### src/rtl/cpu_pkg.sv
// cpu_pkg: constants shared by the fetch unit and the fetch sequencer state encoding.
package cpu_pkg;
    typedef enum logic [1:0] {S_RUN = 2'd0, S_HOLD = 2'd1, S_HALT = 2'd2} fetch_state_e;
    localparam logic [31:0] INI_ADDR  = 32'h0000_3000;
    localparam logic [31:0] FAULT_VEC = 32'h0000_4180;
    localparam int          IM_DEPTH  = 1024;
endpackage

### src/rtl/fetch_redir_buf.sv
// fetch_redir_buf: pending-redirect latch; capture overwrites, consume clears, flush drops.
module fetch_redir_buf
    import cpu_pkg::*;
(
    input  logic        Clk,
    input  logic        Rst,
    input  logic        flush_i,
    input  logic        capture_i,
    input  logic        consume_i,
    input  logic [31:0] target_i,
    output logic        pend_valid_o,
    output logic [31:0] pend_target_o
);
    logic        valid_q, valid_d;
    logic [31:0] target_q, target_d;

    always_comb begin
        valid_d  = flush_i ? 1'b0 : capture_i ? 1'b1 : consume_i ? 1'b0 : valid_q;
        target_d = flush_i ? 32'd0 : capture_i ? target_i : target_q;
    end

    always_ff @(posedge Clk) begin
        if (Rst) begin
            valid_q  <= 1'b0;
            target_q <= 32'd0;
        end else begin
            valid_q  <= valid_d;
            target_q <= target_d;
        end
    end

    assign pend_valid_o  = valid_q;
    assign pend_target_o = target_q;
endmodule

### src/rtl/fetch_seq.sv
// fetch_seq: next-PC sequencer for the IFU (run/hold/halt, redirect latching, IF/ID enable).
// Optional target range/alignment check enabled by FETCH_SEQ_ALIGN_CHECK_EN.
module fetch_seq #(
    parameter logic [31:0] INI_ADDR  = cpu_pkg::INI_ADDR,
    parameter int          IM_DEPTH  = cpu_pkg::IM_DEPTH,
    parameter logic [31:0] FAULT_VEC = cpu_pkg::FAULT_VEC
) (
    input  logic        Clk,
    input  logic        Rst,
    input  logic [31:0] PCNow,
    input  logic        Stall,
    input  logic        RedirValid,
    input  logic [31:0] RedirTarget,
    input  logic        HaltReq,
    output logic [31:0] PCNext,
    output logic        FetchValid,
    output logic        IFIDEn,
    output logic        Halted,
    output logic [31:0] FetchCount,
    output logic        Fault
);
    import cpu_pkg::*;

`ifdef FETCH_SEQ_ALIGN_CHECK_EN
    localparam bit ALIGN_EN = 1'b1;
`else
    localparam bit ALIGN_EN = 1'b0;
`endif
    localparam logic [31:0] END_ADDR = INI_ADDR + 32'(4 * IM_DEPTH);

    fetch_state_e state_q;
    logic [31:0]  count_q;
    logic         fault_q;
    logic         active, apply, bad, pend_valid;
    logic [31:0]  pend_target, tgt;

    // A pending redirect is older than a new one, so it is applied first.
    always_comb begin
        active = state_q != S_HALT;
        tgt    = pend_valid ? pend_target : RedirTarget;
        apply  = active & ~HaltReq & ~Stall & (pend_valid | RedirValid);
        bad    = ALIGN_EN & apply & ((tgt[1:0] != 2'b00) | (tgt < INI_ADDR) | (tgt >= END_ADDR));
        PCNext = Rst ? INI_ADDR :
                 (~active | Stall | HaltReq) ? PCNow :
                 bad ? FAULT_VEC :
                 apply ? tgt : PCNow + 32'd4;
        FetchValid = ~Rst & active;
        IFIDEn     = ~Rst & active & ~Stall;
        Halted     = ~Rst & ~active;
    end

    fetch_redir_buf u_redir_buf (
        .Clk          (Clk),
        .Rst          (Rst),
        .flush_i      (~active | HaltReq),
        .capture_i    (RedirValid & ~(apply & ~pend_valid)),
        .consume_i    (apply),
        .target_i     (RedirTarget),
        .pend_valid_o (pend_valid),
        .pend_target_o(pend_target)
    );

    always_ff @(posedge Clk) begin
        if (Rst) begin
            state_q <= S_RUN;
            count_q <= 32'd0;
            fault_q <= 1'b0;
        end else begin
            if (active) state_q <= HaltReq ? S_HALT : Stall ? S_HOLD : S_RUN;
            if (IFIDEn) count_q <= count_q + 32'd1;
            if (bad) fault_q <= 1'b1;
        end
    end

    assign FetchCount = count_q;
    assign Fault      = fault_q;
endmodule

### config.mk
export PLATFORM = asap7
export DESIGN_NAME = fetch_seq
export DESIGN_NICKNAME = d
export VERILOG_FILES = /design/src/rtl/cpu_pkg.sv /design/src/rtl/fetch_redir_buf.sv /design/src/rtl/fetch_seq.sv
export SDC_FILE = /design/constraint.sdc
export NUM_CORES = 1
export LEC_CHECK = 0
export ABC_AREA = 1
export BUFFER_PORTS_ARGS = -buffer_cell BUFx2_ASAP7_75t_R
export CAP_MARGIN = 5
export CELL_PAD_IN_SITES_DETAIL_PLACEMENT = 0
export CELL_PAD_IN_SITES_GLOBAL_PLACEMENT = 1
export CORE_MARGIN = 1
export CORE_UTILIZATION = 43
export CORNER = TC
export DETAILED_ROUTE_END_ITERATION = 7
export PLACE_DENSITY_LB_ADDON = 0.05
export SYNTH_ARGS = -nofsm -noshare
export SYNTH_HDL_FRONTEND = slang
export SYNTH_SLANG_ARGS = --single-unit
### constraint.sdc
# times in ps, capacitances in fF
create_clock -name Clk -period 375 [get_ports Clk]
set_input_delay 75 -clock Clk [delete_from_list [all_inputs] [get_ports Clk]]
set_output_delay 75 -clock Clk [all_outputs]
set_load 0.5 [all_outputs]
==> results.tsv, run 1 <==
stage	metric	value	unit
place	GPL Wtd Cong	0.5876	
sta	FMAX	2.554	GHz
routing	DRT Wirelength	2088	um
setup_path	Critical Path RT	300	ps
sta	min Tclk post-route	391.5	ps
setup_path	critical path type	register to output port	
setup_path	Top cell by count, worst path	AOI211x1	
finish	Core Util, Final	51.57	%
pwr	Pint	366.6	uW
clocking	cts hold-fix bufs	0	
pwr	Comb pwr share	25.8	%
clocking	CTS root buf	BUFx4	
routing	M4 WL	142	um
clocking	clock latency on the worst-skew pair	64	ps
setup_path	Worst R2R Path Depth	8	
global_route	largest net degree at the start of global routing	36	
worst_hold_path	hold path start	Stall	
sta	final worst setup slack	-16.49	ps
global_route	gr usage total	9.731	%
floorplan	full die area	261.4	sq um
pwr	Clock Power Share	33.1	%
global_route	first-pass GRT wire length	3283	um
floorplan	I/O pin total	137	
finish	Syn-to-layout area delta	18.21	%
sta	Max Slew Vio Count	0	
routing	M3 wire length	1067	um
clocking	maximum clock path buffer count	2	
worst_hold_path	worst hold path depth	2	
setup_path	Cell Chain, Critical Path	INVx1 -> AO21x2 -> NOR2x2 -> NAND2x2 -> INVx4 -> BUFx12f -> AOI211x1 -> AOI211x1 -> BUFx3	
sta	Tcrit/Tclk final	104.4	%
routing	Initial DRT Pass Iterations	4	
setup_path	Critical R2R Launch	state_q[1]	
synth	library cells used by synthesis	37	
setup_path	slack of the worst reg-to-reg path	64	ps
pwr	PwrDens	5258	nW/um^2
sta	Final setup viols	32	
sta	Hold WS	37.49	ps
synth	Synth Instances	760	
floorplan	effective utilization at floorplan	43.63	%
setup_path	delay of the slowest cell on the worst path	57	ps
setup_path	Worst R2R End	u_redir_buf.pend_target_o[26]	
routing	via count	6734	
place	Post-Place Cells	984	
floorplan	Core ar.	197.9	sq um
run_status	failing checks	negative setup slack	
setup_path	Critical Path End Type	output port	
floorplan	# rows	52	
setup_path	CP Max Fanout	6	
pwr	sw power	169.8	uW
setup_path	crit start category	register	
sta	RSZ-0062 raised after global routing	yes	
sta	Slew headroom	68.50	%
pwr	Static Leak	84.87	nW
floorplan	Die Wd	16.17	um
setup_path	Crit path arrival time	316	ps
routing	WL/cell	2.061	um
run_status	status	finished with violations	
place	dpl hpwl	1693	um
routing	DRC Markers	0	
synth	Yosys Warn Count	1	
place	Port Buffers	135	
clocking	CTS sink cnt	67	
clocking	Num CTS Buffers	9	
finish	Fill cells	1215	
clocking	htree depth	3	
routing	Iter 0 DRT Violations	120	
routing	vias per cell	6.648	
global_route	gr ovfl total	0	
finish	Design Area, Final	102.0	sq um
synth	Post-Syn Area	86.33	sq um
run	number of max-cap violations	0	
synth	Seq/Total Area, Yosys	22.63	%
pwr	Max VDD drop	2.151	mV
place	setup slack at placement	5.555	ps
pwr	Net Sw Frac	31.65	%
clocking	CTS clk-pin slew, worst paths	26	ps
sta	Slew @ Worst Pin	100.8	ps
place	DP Area	98.12	sq um
synth	Avg Cell Area, Syn	0.1136	sq um
pwr	Flop pwr share	41.1	%
finish	Non-Filler Instances	1013	
finish	share of cells above drive strength 1	37.73	%
worst_hold_path	hold endpoint	state_q[0]	
global_route	vias in the first global route	6676	
finish	Final nets	973	
routing	Final ANT Viol Nets	0	
clocking	CTS tree	built	
worst_hold_path	HP Class	primary input to register	
synth	Syn Nets	829	
floorplan	die height	16.17	um
synth	post-synthesis sequential element count	67	
finish	ant diodes	0	
sta	Final Skew	5.041	ps
routing	M2 WL	800	um
sta	Hold Fails Final Rpt	0	
setup_path	CP max-delay cell	DFFHQNx1	
## metrics by stage
stage               total power [mW]  TNS (ps)
floorplan                     0.3247         0
global placement              0.3621         0
detailed placement            0.3627         0
CTS                           0.5389    -490.5
global route                  0.5525    -782.0
finish                        0.5365    -364.0
## synth_stat cells
cell        n  area (sq um)
NAND2x1   144         12.60
NOR2x1     88         7.698
INVx1      75         3.281
DFFHQNx1   67         19.54
AO21x1     54         4.724
AOI21x1    38         4.432
OA21x2     37         3.776
OAI21x1    36         4.199
OA211x2    35         4.082
BUFx2      29         2.114
AND2x2     24         2.100
NAND3x1    20         3.208
AND3x1     16         1.400
NOR2x2     13         1.895
NOR3x1     11         1.764
BUFx3      10        0.8748
INVx2      10        0.5832
NAND2x2    10         1.458
OR3x1       5        0.4374
XOR2x2      5        0.8019
AOI211x1    4        0.6998
BUFx6f      3        0.4374
OAI22x1     3        0.4374
XNOR2x2     3        0.4811
AND4x1      2        0.2041
AOI221x1    2        0.4082
BUFx12f     2        0.5249
INVx4       2        0.1750
NAND3x2     2        0.5832
NOR3x2      2        0.5832
OR4x1       2        0.2041
AO21x2      1        0.1021
BUFx4       1        0.1021
BUFx4f      1        0.1166
OR2x2       1       0.08748
TIELOx1     1       0.04374
XNOR2x1     1        0.1750
## state kept, by name, summed over array words and instances, names as in the netlist
signal	count
FetchCount	32
state_q	2
u_redir_buf.pend_target_o	32
u_redir_buf.pend_valid_o	1
## per-layer routing
layer | share of wire (%) | global-route usage [%] | up-vias
M7 | 0 | 0 | -
M6 | 0 | 0 | 0
M5 | 3.7 | 2.684 | 0
M4 | 6.8 | 2.869 | 78
M3 | 51 | 21.01 | 287
M2 | 38 | 20.46 | 3619
M1 | - | - | 2750
## worst max-delay path, delay by kind of cell, from the launching register on
kind / cells / cell delay (ps)
buffers and inverters: 4 / 81
AOI/OAI and AO/OA: 3 / 60
DFF: 1 / 57
and+or+nand+nor: 2 / 49
## how the worst max path moves through the flow
stage                from          to  slack, ps  depth (start not counted)
2_1_floorplan   PCNow[11]  PCNext[26]         50                         10
3_3_place_gp    PCNow[10]  PCNext[31]          8                         10
3_5_place_dp    PCNow[10]  PCNext[31]          6                         10
4_1_cts        state_q[1]  PCNext[21]        -19                          9
6_report       state_q[1]   PCNext[5]        -16                          9
5_1_grt        state_q[1]   PCNext[5]        -31                          9
## final cells by class
cell class | instances | area, sq um | share of cell area (%)
clock inverters | 5 | 0.6853 | 0.6715
tie cells | 1 | 0.04374 | 0.04286
well taps | 104 | 3.033 | 2.972
clock buffers | 11 | 1.560 | 1.529
inverters | 87 | 4.126 | 4.043
flip-flops and latches | 67 | 19.55 | 19.16
multi-input cells | 559 | 58.55 | 57.38
repair buffers | 178 | 14.42 | 14.13
repair inverters | 1 | 0.07290 | 0.07144
## cell usage in the layout (no fill, tap or decap), types with 10 or more instances in the layout
| cell | n |
|---|---|
| NAND2x1 | 144 |
| BUFx2 | 125 |
| NOR2x1 | 88 |
| INVx1 | 74 |
| DFFHQNx1 | 66 |
| AO21x1 | 53 |
| BUFx3 | 41 |
| AOI21x1 | 38 |
| OA21x2 | 37 |
| OAI21x1 | 36 |
| OA211x2 | 35 |
| AND2x2 | 24 |
| NAND3x1 | 20 |
| AND3x1 | 16 |
| NOR2x2 | 13 |
| NOR3x1 | 11 |
| NAND2x2 | 10 |
## what timing repair did
item / in CTS / in global routing
pin swaps: 5 / 6
setup buffers: 8 / 3
cloned: 2 / 0
resized for setup: 20 / 7
setup endpoints to repair: 32 / 32
endpoints found under the hold margin: 0 / 0
## power by group through the flow
| stage | clock (mW) | combinational, mW | sequential [mW] |
|---|---|---|---|
| 6_report | 0.178 | 0.139 | 0.220 |
| 5_1_grt | 0.186 | 0.146 | 0.221 |
| 4_1_cts | 0.180 | 0.138 | 0.220 |
| 3_5_place_dp | 0 | 0.133 | 0.230 |
| 3_3_place_gp | 0 | 0.133 | 0.229 |
| 2_1_floorplan | 0 | 0.0957 | 0.229 |
## logic make-up after synthesis
kind of cell              share of synthesized area [%]
and+or+nand+nor                                   39.64
AOI/OAI and AO/OA                                 26.48
buffers and inverters                             9.509
DFF                                               22.63
xor gates and xnor gates                          1.689
other                                           0.05067
No activity file was read; power rests on OpenSTA's default activity.
==> run 2: changes to the inputs <==
Settings changed: CORE_ASPECT_RATIO from default to 0.9.
==> run 2 against run 1 <==
  * The flow still finishes with violations (negative setup slack)
  * Non-clock buffer count is 11 lower
  * Cell area is 1.1% lower
  * Count of clock-buffer cells in the layout stayed put
  * Global-route usage hardly changed
  * Sequential share of layout area is 0.22 points higher
  * Hold slack worse by 0.11 ps
  * Utilization is 0.40 points lower
  * Sequential cell count stayed put
  * Setup slack worse by 7.9 ps
  * First-iteration DRC count is 33% higher
  * Cell count is 1.7% lower
  * Critical path type unchanged
  * Largest power group unchanged
  * Highest routed layer unchanged
==> results.tsv, run 2 (synthesized netlist as in run 1, its figures left out) <==
stage	metric	value	unit	change
finish	Fill cells	1162		-4.4%
sta	Slew @ Worst Pin	103.8	ps	+2.957 ps
setup_path	delay of the slowest cell on the worst path	65	ps	+9 ps
routing	vias per cell	6.926		+4.2%
routing	Final ANT Viol Nets	0		unchanged
clocking	htree depth	3		unchanged
setup_path	Cell Chain, Critical Path	INVx1 -> AO21x2 -> NOR2x2 -> INVx5 -> AO21x1 -> INVx1 -> AO21x1 -> AOI21x1 -> BUFx3		
finish	share of cells above drive strength 1	36.97	%	-0.76 points
sta	Slew headroom	67.57	%	-0.92 points
global_route	gr ovfl total	0		unchanged
setup_path	CP Capture Point	PCNext[4]		
routing	Initial DRT Pass Iterations	4		unchanged
worst_hold_path	HP Class	primary input to register		
setup_path	CP bufs+invs	4		unchanged
setup_path	Worst R2R Path Depth	8		unchanged
routing	Iter 0 DRT Violations	160		+33%
finish	area of the multi-input gates	58.55	sq um	unchanged
setup_path	Crit. Startpoint	state_q[1]		
clocking	CTS sink cnt	67		unchanged
floorplan	Die Wd	16.94	um	+4.7%
routing	M4 WL	170	um	+20%
place	GPL Wtd Cong	0.5901		+0.43%
floorplan	full die area	261.5	sq um	about the same
finish	Final nets	962		-1.1%
global_route	vias in the first global route	6404		-4.1%
setup_path	Worst R2R End	u_redir_buf.pend_target_o[15]		
sta	RSZ-0062 raised after global routing	yes		
setup_path	crit start category	register		
clocking	Num CTS Buffers	9		unchanged
setup_path	Critical Path RT	300	ps	about the same
setup_path	kind of cell adding the most delay to the critical path	compound AO/OA/AOI/OAI gates		
clocking	cts hold-fix bufs	0		unchanged
floorplan	I/O pin total	137		unchanged
setup_path	slack of the worst reg-to-reg path	64	ps	about the same
finish	most common library cell in the layout ignoring fill and taps	NAND2x1		
routing	DRT Wirelength	2096	um	+0.38%
run_status	failing checks	negative setup slack		
routing	M3 wire length	893	um	-16%
routing	DRC Markers	0		unchanged
setup_path	CP Max Fanout	9		+3
setup_path	Crit path arrival time	324	ps	+8 ps
clocking	CTS root buf	BUFx4		
finish	Syn-to-layout area delta	16.87	%	
floorplan	Core ar.	197.2	sq um	-0.35%
pwr	Max VDD drop	2.328	mV	+8.2%
sta	Final Skew	4.623	ps	-0.4183 ps
routing	WL/cell	2.104	um	+2.1%
sta	Max Slew Vio Count	0		unchanged
floorplan	# rows	49		-5.8%
place	Port Buffers	135		unchanged
clocking	clock latency on the worst-skew pair	65	ps	about the same
sta	FMAX	2.503	GHz	-2.0%
setup_path	critical path type	register to output port		
clocking	CTS clk-pin slew, worst paths	26	ps	about the same
sta	setup total negative slack	-629.9	ps	-265.9 ps
clocking	CTS tree	built		
sta	Hold Fails Final Rpt	0		unchanged
sta	Tcrit/Tclk final	106.5	%	+2.1 points
pwr	PwrDens	5237	nW/um^2	-0.39%
run_status	status	finished with violations		
global_route	largest net degree at the start of global routing	56		+56%
finish	Register Area	19.55	sq um	unchanged
place	DP Area	97.42	sq um	-0.71%
place	dpl hpwl	1689	um	-0.24%
floorplan	effective utilization at floorplan	43.78	%	+0.15 points
sta	min Tclk post-route	399.4	ps	+7.949 ps
setup_path	Critical R2R Launch	state_q[1]		
pwr	Static Leak	83.90	nW	-1.1%
finish	ant diodes	0		unchanged
global_route	first-pass GRT wire length	3263	um	-0.61%
setup_path	CP max-delay cell	DFFHQNx1		
sta	Final setup viols	32		unchanged
floorplan	die height	15.44	um	-4.5%
run	number of max-cap violations	0		unchanged
routing	via count	6898		+2.4%
finish	Design Area, Final	100.9	sq um	-1.1%
routing	M2 WL	954	um	+19%
setup_path	Crit path depth	9		unchanged
clocking	maximum clock path buffer count	2		unchanged
finish	Core Util, Final	51.17	%	-0.40 points
setup_path	Critical Path End Type	output port		
sta	final worst setup slack	-24.44	ps	-7.949 ps
finish	most frequent cells in the layout	NAND2x1 (144), BUFx2 (112), NOR2x1 (88)		
global_route	gr usage total	9.687	%	-0.044 points
[run 2: changes by cell type in the layout (fill, tap and decap cells not counted)]
cell / before / now
BUFx10: 1 / 0
BUFx2: 125 / 112
BUFx3: 41 / 46
BUFx4f: 5 / 4
BUFx6f: 6 / 5
INVx2: 9 / 10
INVx3: 3 / 2
INVx5: 2 / 1
INVx6: 1 / 2
[run 2: repair_timing]
action | CTS | global route
setup buffers | 5 | 0
endpoints found under the setup margin | 32 | 32
pin swaps | 11 | 4
resized for setup | 37 | 1
hold endpoints to repair | 0 | 0
gates cloned | 1 | 0
[run 2: report_power, final]
part	total (mW)	switching, mW	leakage [nW]	internal (mW)
Sequential	0.220	0.00397	14.8	0.216
Clock	0.172	0.0898	2.53	0.0823
Combinational	0.136	0.0761	66.6	0.0598
Total	0.528	0.170	83.9	0.358
[run 2: worst min-delay path by stage]
stage	from	end	depth (start not counted)
2_1_floorplan	FetchCount[19]	FetchCount[19]	1
3_3_place_gp	FetchCount[19]	FetchCount[19]	1
3_5_place_dp	FetchCount[19]	FetchCount[19]	1
4_1_cts	Stall	state_q[0]	2
5_1_grt	Stall	state_q[0]	2
6_report	Stall	state_q[0]	2
[run 2: stage by stage]
stage	hold WS, ps	instances	total power, mW	setup WS [ps]
2_1_floorplan	51.47	760	0.3247	50.29
3_3_place_gp	52.90	974	0.3598	7.723
3_5_place_dp	53.26	974	0.3604	6.205
4_1_cts	31.88	996	0.5331	-29.14
5_1_grt	33.23	996	0.5456	-40.82
6_report	37.38	996	0.5284	-24.44
[run 2: worst register-to-register path, stage delays in order, from the launching register on]
cell	delay (ps)
DFFHQNx1	65
INVx1	18
AO21x2	27
NOR2x2	25
BUFx6f	35
AO21x2	31
BUFx6f	33
NAND2x1	36
OA211x2	29
[run 2: area by class of cell]
class / count / area share [%]
Tap cell: 98 / 2.832
Sequential cell: 67 / 19.38
Timing Repair inverter: 1 / 0.05780
Multi-Input combinational cell: 559 / 58.03
Timing Repair Buffer: 167 / 13.41
Clock buffer: 11 / 1.460
Clock inverter: 5 / 0.6936
Inverter: 87 / 4.090
Tie cell: 1 / 0.04335
[run 2: layer usage]
layer | track usage [%] | vias up | part of all wire [%]
M4 | 2.933 | 81 | 8.1
M5 | 2.636 | 0 | 3.7
M1 | - | 2728 | -
M2 | 25.54 | 3756 | 46
M7 | 0 | - | 0
M6 | 0 | 0 | 0
M3 | 16.56 | 333 | 43
